--- src/rtl/bcd_down_counter_mod10_pkg.sv ---
// Shared constants and digit type for the single-digit BCD down-counter.
package bcd_down_counter_mod10_pkg;

  localparam int unsigned BCD_WIDTH = 4;

  typedef logic [BCD_WIDTH-1:0] bcd_digit_t;

  localparam bcd_digit_t BCD_MAX  = 4'd9;
  localparam bcd_digit_t BCD_ZERO = 4'd0;

endpackage : bcd_down_counter_mod10_pkg

--- src/rtl/bcd_down_counter_mod10.sv ---
// Mod-10 BCD down-counter digit with saturating synchronous load, count enable,
// asynchronous clear, and combinational borrow-out (tc) / zero flags for cascading.
module bcd_down_counter_mod10
  import bcd_down_counter_mod10_pkg::*;
(
  input  logic       clock,
  input  logic       clr,
  input  logic [3:0] data,
  input  logic       loadn,
  input  logic       enable,
  output bcd_digit_t ones,
  output logic       tc,
  output logic       zero
);

  bcd_digit_t next_ones;
  bcd_digit_t load_value;

  // Non-BCD load values clamp to 9 so the digit never leaves 0..9.
  always_comb begin
    load_value = bcd_digit_t'(data);
    if (bcd_digit_t'(data) > BCD_MAX) begin
      load_value = BCD_MAX;
    end
  end

  // Next-state select: load beats count, count beats hold.
  always_comb begin
    next_ones = ones;
    if (!loadn) begin
      next_ones = load_value;
    end else if (enable) begin
      if (ones == BCD_ZERO) begin
        next_ones = BCD_MAX;
      end else begin
        next_ones = ones - bcd_digit_t'(1);
      end
    end
  end

  always_ff @(posedge clock or posedge clr) begin
    if (clr) begin
      ones <= BCD_ZERO;
    end else begin
      ones <= next_ones;
    end
  end

  // Combinational so the next digit decrements on the same edge this one wraps.
  assign zero = (ones == BCD_ZERO);
  assign tc   = enable & zero;

endmodule : bcd_down_counter_mod10

--- config.mk ---
export PLATFORM = asap7
export DESIGN_NAME = bcd_down_counter_mod10
export DESIGN_NICKNAME = d
export VERILOG_FILES = /design/src/rtl/bcd_down_counter_mod10_pkg.sv /design/src/rtl/bcd_down_counter_mod10.sv
export SDC_FILE = /design/constraint.sdc
export NUM_CORES = 1
export LEC_CHECK = 0
export ABC_AREA = 1
export BUFFER_PORTS_ARGS = -buffer_cell BUFx4_ASAP7_75t_R
export CORE_AREA = 1.2 1.2 5.3 5.5
export CORNER = BC
export DETAILED_ROUTE_END_ITERATION = 12
export DIE_AREA = 0 0 6.5 6.7
export GPL_TIMING_DRIVEN = 1
export SYNTH_ARGS = -nofsm -noshare
export SYNTH_HDL_FRONTEND = slang
export SYNTH_SLANG_ARGS = --single-unit
--- constraint.sdc ---
# times in ps, capacitances in fF
create_clock -name clock -period 410 [get_ports clock]
set_clock_uncertainty 5 [all_clocks]
set_input_delay 82 -clock clock [delete_from_list [all_inputs] [get_ports clock]]
set_output_delay 82 -clock clock [all_outputs]
set_load 1 [all_outputs]
==> reports/results.md, run 1 <==
| Step | Quantity | Value |
|:---|:---|:---|
| final layout | Flip-flop count of the largest register, all copies and words added | 4 |
| final layout | Final #Nets | 74 |
| final layout | Share of final-layout standard cells stronger than drive strength 1 | 0.469 |
| cts | Sinks on Clock Net | 4 |
| cts | # Post-CTS Setup Buffers | 0 |
| critical path | Setup Crit Path Kind | flip-flop to output port |
| critical path | Worst R2R Path Depth | 4 |
| critical path | Cell with the biggest individual delay on the critical path | DFFASRHQNx1_ASAP7_75t_R |
| status | Outcome | completed |
| final layout | Registers with the most flip-flops | ones: 4 flops |
| critical path | Kind of end point of the critical path | output port |
| cts | Total number of H-tree levels | 1 |
| pwr | Internal power | 40.1 uW |
| critical path | Sequence of cells on the critical path | NAND2x2, NOR2x2, AND2x2, BUFx4 |
| detailed routing | DRC violation count after routing | 0 |
| grt | Global-route wire length before repair | 172 um |
| grt | Sum of overflow across all layers after global routing | 0 |
| pwr | Pwr dens | 8180 mW/mm2 |
| cts | Clock Latency Late Sink | 25 ps |
| critical path | Required @ worst endpoint | 323 ps |
| yosys | Sequential element share of the synthesized area | 0.274 |
| pwr | Proportion of power drawn by combinational gates | 0.417 |
| critical path | Worst setup SP type | flip-flop |
| sta | RSZ-0062 raised after global routing | false |
| yosys | Yosys synthesis warning count | 1 |
| cts | Quantity of hold-fixing buffers added after cts | 0 |
| final layout | Area taken by flip-flops and latches | 1.52 um2 |
| critical path | Data arrival time of the critical path | 156 ps |
| placement | Final RePlAce weighted congestion | 0.448 |
| cts | Clk slew on worst S/H paths | 7 ps |
| sta | Transition at the pin with the smallest max-transition slack | 63.1 ps |
| die | Effective utilization at floorplan | 0.338 |
| die | Number of cell rows | 15 |
| critical path | Critical path fanouts, max | 5 |
| die | Overall die area | 43.6 um2 |
| sta | Final TNS setup | 0 ps |
| detailed routing | Per-cell via count in the routed design | 4.07 |
| sta | Final setup margin | 167 ps |
| grt | Overall fraction of global-route tracks in use | 0.0316 |
| yosys | Proportion of netlist area held by the largest area contributor | 0.274 |
| final layout | Total area of multi-input combinational cells | 3.27 um2 |
| cts | Cts repair resizes | 0 |
| placement | Final HPWL from detailed placement | 84 um |
| sta | Total count of hold-check failures in the final report | 0 |
| critical path | Crit path max-delay family | flip-flops |
| sta | Total of endpoints with negative setup slack in the final report | 0 |
| grt | Pin count of the biggest net entering global routing | 8 |
| cts | Number of buffers on the longest clock path | 2 |
| yosys | Biggest area contributors in the synthesized netlist | DFFASRHQNx1_ASAP7_75t_R, AOI21x1_ASAP7_75t_R, OAI21x1_ASAP7_75t_R |
| yosys | Mean area per synthesized cell | 0.120 um2 |
| pwr | Clock power frac | 0.229 |
| hold path | Startpoint of the tightest hold check path | ones[3] |
| pwr | Worst supply voltage drop on vdd | 0.00239 V |
| final layout | Number of antenna cells inserted | 0 |
| detailed routing | Starting DRT DRC Count | 10 |
| yosys | Leading area contributor after synthesis | DFFASRHQNx1_ASAP7_75t_R |
| hold path | Worst min-delay path endpoint | ones[3] |
| hold path | Depth of the worst hold-timing path | 1 |
| cts | Number of CTS-inserted buffers | 3 |
| die | Vertical die dimension | 6.70 um |
| pwr | Cell leakage power | 4.07 nW |
| placement | Count of port buffers added during placement | 13 |
| yosys | Synth Instances | 46 |
| detailed routing | Final wirelength | 91 um |
| critical path | Endpoint of the lowest-slack register-to-register path | ones[3] |
| grt | Number of global-route vias before repair | 420 |
| detailed routing | Routed len/inst | 0.968 um |
| pwr | Switching part of the total power | 0.385 |
| yosys | Synthesized flop and latch total | 4 |
| sta | Fraction of the cycle the final worst path needs | 0.593 |
| final layout | Fill count | 96 |
| run | Max-cap violation count | 0 |
| sta | Max Freq | 4.11 GHz |
| pwr | Part of the power in registers | 0.354 |
| sta | Post-layout minimum cycle time | 243 ps |
| detailed routing | Iteration count of the initial detailed-routing pass | 4 |
| detailed routing | Post-DRT Antenna Nets | 0 |
| pwr | Switching power | 25.1 uW |
| die | Number of I/O pins | 14 |
| placement | Placement-stage worst setup slack | 192 ps |
| die | Total core area | 16.4 um2 |
| critical path | Buffers plus inverters on the worst setup path | 1 |
| final layout | Synth-to-Final Area Change | 44.0% |
| die | Die Wd | 6.50 um |
| hold path | Hold crit path type | flip-flop to flip-flop |
| yosys | Synth cell types | 20 |
| final layout | Most flop-heavy register | ones |
| critical path | Register-to-Register Setup Slack | 281 ps |
| yosys | Mapped Area | 5.54 um2 |
| critical path | Crit-path max cell delay | 59 ps |
| sta | Post-Route Hold Slack | 45.0 ps |
| sta | Relative slew slack | 0.803 |
| detailed routing | Total via count in the routed design | 383 |
| critical path | Origin of the critical flop-to-flop path | ones[1] |
| cts | Library cell used as clock root buffer | BUFx2_ASAP7_75t_R |
| sta | Number of max-slew violations in the final report | 0 |
| cts | TritonCTS clock tree | built |
[worst max-delay path by stage]
stage	slack, ps	cells after the start	startpoint	endpoint
after floorplan	215	3	ones[1]	tc
after global placement	192	3	enable	tc
after detailed placement	192	3	enable	tc
after CTS	167	4	ones[1]	tc
after global routing	161	4	ones[1]	tc
final	167	4	ones[1]	tc
[logic make-up (layout without fill, tap and decap cells)]
kind of cell / Yosys count / after routing / synth area share
compound gates: 14 / 14 / 0.284
buf+inv: 12 / 27 / 0.129
flops: 4 / 4 / 0.274
other cells: 1 / 4 / 0.00789
simple gates: 15 / 15 / 0.305
[per-layer routing]
layer  global-route usage  up-vias  routed length (um)
M1                      -      173                   -
M2                 0.0642      182                  31
M3                 0.0595       22                  45
M4                 0.0155        6                  10
M5                 0.0165        0                   4
M6                      0        0                   0
M7                      0        -                   0
[layout make-up]
type                       count  share of cell area
clock buffer                   3              0.0274
tap                           30               0.110
tie                            4              0.0219
sequential                     4               0.190
timing repair buffer          13               0.166
multi-input combinational     29               0.410
inverter                      11              0.0750
[synth_stat cells, drive strengths merged]
cell / number
AND2: 3
AO21: 2
AOI21: 7
BUF: 1
DFFASRHQN: 4
INV: 11
NAND2: 4
NAND3: 1
NOR2: 5
NOR3: 1
OA21: 1
OAI21: 4
OR2: 1
TIEHI: 1
[cells in the final DEF, fill, tap and decap left out]
master,count
INVx2_ASAP7_75t_R,2
NOR2x1_ASAP7_75t_R,3
AND2x2_ASAP7_75t_R,3
INVx5_ASAP7_75t_R,1
NAND3x1_ASAP7_75t_R,1
INVx3_ASAP7_75t_R,1
NOR3x1_ASAP7_75t_R,1
TIEHIx1_ASAP7_75t_R,4
OR2x2_ASAP7_75t_R,1
OA21x2_ASAP7_75t_R,1
AO21x1_ASAP7_75t_R,1
BUFx2_ASAP7_75t_R,3
NOR2x2_ASAP7_75t_R,2
AOI21x1_ASAP7_75t_R,7
BUFx4_ASAP7_75t_R,13
INVx1_ASAP7_75t_R,7
AO21x2_ASAP7_75t_R,1
NAND2x1_ASAP7_75t_R,2
DFFASRHQNx1_ASAP7_75t_R,4
OAI21x1_ASAP7_75t_R,4
NAND2x2_ASAP7_75t_R,2
[per-stage QoR]
stage	instance area (um2)	total power [mW]	util	cells
floorplan	5.67	0.0414	-	49
global placement	7.76	0.0510	0.473	91
detailed placement	7.76	0.0511	0.473	91
CTS	7.98	0.0660	0.486	94
global route	7.98	0.0686	0.486	94
finish	7.98	0.0652	0.486	94
[power groups by stage]
stage                     Combinational, mW  Clock (mW)  Sequential (mW)
after global placement               0.0275           0           0.0235
after detailed placement             0.0276           0           0.0235
after global routing                 0.0291      0.0159           0.0237
after floorplan                      0.0204           0           0.0210
final                                0.0272      0.0149           0.0231
after CTS                            0.0276      0.0151           0.0233
[worst reg2reg max path: cells and delay by family, from the launching register on]
kind / cells / stage delay, ps
flip-flops: 1 / 59
AO/OA/AOI/OAI: 2 / 21
AND/OR/NAND/NOR: 2 / 38
Power figures use the tool's default switching activity.
==> run 2, diff against run 1 <==
==> constraint.sdc (replaced) <==
# times in ps, capacitances in fF
create_clock -name clock -period 190 [get_ports clock]
set_clock_uncertainty 5 [all_clocks]
set_input_delay 38 -clock clock [delete_from_list [all_inputs] [get_ports clock]]
set_output_delay 38 -clock clock [all_outputs]
set_load 1 [all_outputs]
==> reports/results.md, run 2 (synthesized netlist as in run 1, its figures left out) <==
| Step | Quantity | Value | Delta |
|:---|:---|:---|:---|
| detailed routing | Per-cell via count in the routed design | 4.37 | +7.3% |
| hold path | Hold crit path type | primary input to async pin |  |
| sta | Max Freq | 5.42 GHz |  |
| final layout | Commonest non-fill, non-tap cell in the layout | BUFx4_ASAP7_75t_R |  |
| detailed routing | Uppermost metal layer occupied by signal nets | M5 |  |
| placement | Count of port buffers added during placement | 13 | unchanged |
| critical path | Origin of the critical flop-to-flop path | ones[0] |  |
| grt | Sum of overflow across all layers after global routing | 0 | unchanged |
| grt | Overall fraction of global-route tracks in use | 0.0321 | +0.000524 |
| cts | # Post-CTS Setup Buffers | 0 | unchanged |
| sta | Total of endpoints with negative setup slack in the final report | 0 | unchanged |
| cts | Library cell used as clock root buffer | BUFx2_ASAP7_75t_R |  |
| die | Effective utilization at floorplan | 0.338 | unchanged |
| cts | TritonCTS clock tree | built |  |
| grt | Number of global-route vias before repair | 456 | +8.6% |
| cts | Clock Latency Late Sink | 25 ps | about the same |
| final layout | Share of final-layout standard cells stronger than drive strength 1 | 0.493 | +0.0238 |
| detailed routing | Post-DRT Antenna Nets | 0 | unchanged |
| die | Total core area | 16.4 um2 | unchanged |
| critical path | Kind of end point of the critical path | output port |  |
| detailed routing | Routed len/inst | 1.00 um | +3.3% |
| detailed routing | Starting DRT DRC Count | 14 | +4 |
| die | Overall die area | 43.6 um2 | unchanged |
| final layout | Commonest cells after routing, fill and taps aside | BUFx4_ASAP7_75t_R, INVx1_ASAP7_75t_R, AOI21x1_ASAP7_75t_R |  |
| status | Outcome | completed |  |
| critical path | Critical path fanouts, max | 4 | -1 |
| cts | Clk slew on worst S/H paths | 7 ps | about the same |
| critical path | CP Launch Point | ones[3] |  |
| detailed routing | Amount of wire on M4 after detailed routing | 13 um | +30% |
| cts | Number of CTS-inserted buffers | 3 | unchanged |
| critical path | Data arrival time of the critical path | 142 ps | -15 ps |
| detailed routing | DRC violation count after routing | 0 | unchanged |
| final layout | Final #Nets | 77 | +4.1% |
| sta | Number of max-slew violations in the final report | 0 | unchanged |
| placement | Final HPWL from detailed placement | 88.4 um | +5.2% |
| critical path | Crit-path max cell delay | 57 ps | -2 ps |
| pwr | Worst supply voltage drop on vdd | 0.00384 V | +60% |
| final layout | Synth-to-Final Area Change | 48.7% |  |
| final layout | Cell Count, Final, Fillers Out | 97 | +3.2% |
| die | Number of cell rows | 15 | unchanged |
| die | Number of I/O pins | 14 | unchanged |
| sta | Total count of hold-check failures in the final report | 0 | unchanged |
| sta | RSZ-0062 raised after global routing | false |  |
| critical path | Setup Crit Path Kind | flip-flop to output port |  |
| final layout | Flip-flop count of the largest register, all copies and words added | 4 | unchanged |
| grt | Global-route wire length before repair | 171 um | -0.58% |
| sta | Transition at the pin with the smallest max-transition slack | 44.0 ps | -19.0 ps |
| detailed routing | Iteration count of the initial detailed-routing pass | 2 | -2 |
| cts | Quantity of hold-fixing buffers added after cts | 0 | unchanged |
| sta | Final TNS setup | 0 ps | unchanged |
| final layout | Registers with the most flip-flops | ones: 4 flops |  |
| final layout | Number of antenna cells inserted | 0 | unchanged |
| pwr | Pwr dens | 17,900 mW/mm2 | +120% |
| sta | Post-layout minimum cycle time | 185 ps |  |
| cts | Number of buffers on the longest clock path | 2 | unchanged |
| critical path | Sequence of cells on the critical path | NAND2x2, NOR2x2, AND2x2, BUFx4 |  |
| critical path | Worst setup SP type | flip-flop |  |
| cts | Cts repair resizes | 0 | unchanged |
| detailed routing | Total via count in the routed design | 424 | +11% |
| critical path | Required @ worst endpoint | 147 ps | -176 ps |
| detailed routing | Final wirelength | 97 um | +6.6% |
| sta | Post-Route Hold Slack | 16.4 ps | -28.6 ps |
| critical path | Crit path max-delay family | flip-flops |  |
| pwr | Cell leakage power | 4.31 nW | +5.8% |
| cts | Total number of H-tree levels | 1 | unchanged |
| cts | Sinks on Clock Net | 4 | unchanged |
| sta | Relative slew slack | 0.862 | +0.0595 |
| grt | Pin count of the biggest net entering global routing | 8 | unchanged |
| die | Die Wd | 6.50 um | unchanged |
| sta | Fraction of the cycle the final worst path needs | 0.971 |  |
| critical path | Cell with the biggest individual delay on the critical path | DFFASRHQNx1_ASAP7_75t_R |  |
| detailed routing | Length of routed M3 wiring | 47 um | +4.4% |
| critical path | Buffers plus inverters on the worst setup path | 1 | unchanged |
| run | Max-cap violation count | 0 | unchanged |
| placement | Final RePlAce weighted congestion | 0.449 | +0.29% |
| final layout | Most flop-heavy register | ones |  |
| placement | # placed instances | 94 | +3.3% |
| detailed routing | Detailed-routing wirelength on M2 | 31 um | unchanged |
| die | Vertical die dimension | 6.70 um | unchanged |
run 2: changes by cell type in the layout (fill, tap and decap cells not counted):
cell,delta
BUFx3_ASAP7_75t_R,+3
run 2: through the flow:
step           instance area (um2)  power [mW]   util  worst slack [ps]
3_5_place_dp                  8.02       0.115  0.489              29.8
6_report                      8.24       0.148  0.502              5.45
2_1_floorplan                 5.67      0.0893      -              39.1
5_1_grt                       8.24       0.155  0.502             0.802
4_1_cts                       8.24       0.149  0.502              1.96
3_3_place_gp                  8.02       0.115  0.489              31.0
run 2: report_power, final:
part | switching (mW) | leakage, nW | internal, mW | total, mW
sequential | 0.00819 | 0.471 | 0.0348 | 0.0430
combinational | 0.0358 | 3.71 | 0.0352 | 0.0710
clock | 0.0128 | 0.130 | 0.0208 | 0.0336
run 2: path summary, 6_finish.rpt:
check | to | slack [ps] | cells after the start
min reg2reg | ones[3] | 42 | 1
max in group asynchronous | ones[0] | 154 | 2
min in group clock | ones[1] | 36 | 3
max | tc | 5 | 4
max reg2reg | ones[1] | 60 | 5
min | ones[2] | 16 | 2
run 2: worst register-to-register path, delay by kind of cell, from the launching register on:
| family | cells | stage delay (ps) |
|---|---|---|
| compound gates | 2 | 24 |
| flops | 1 | 48 |
| buf+inv | 2 | 30 |
| simple gates | 1 | 9 |
run 2: area by class of cell:
cell class / instances / area (um2)
sequential: 4 / 1.52
inverter: 11 / 0.598
tap: 30 / 0.875
fill: 109 / 8.16
clock buffer: 3 / 0.219
timing repair buffer: 16 / 1.59
tie: 4 / 0.175
multi-input combinational: 29 / 3.27
run 2: routing by layer:
layer,global-route usage,vias to the layer above
M2,0.0575,210
M4,0.0155,9
M7,0,-
M3,0.0625,26
M1,-,179
M6,0,0
M5,0.0237,0
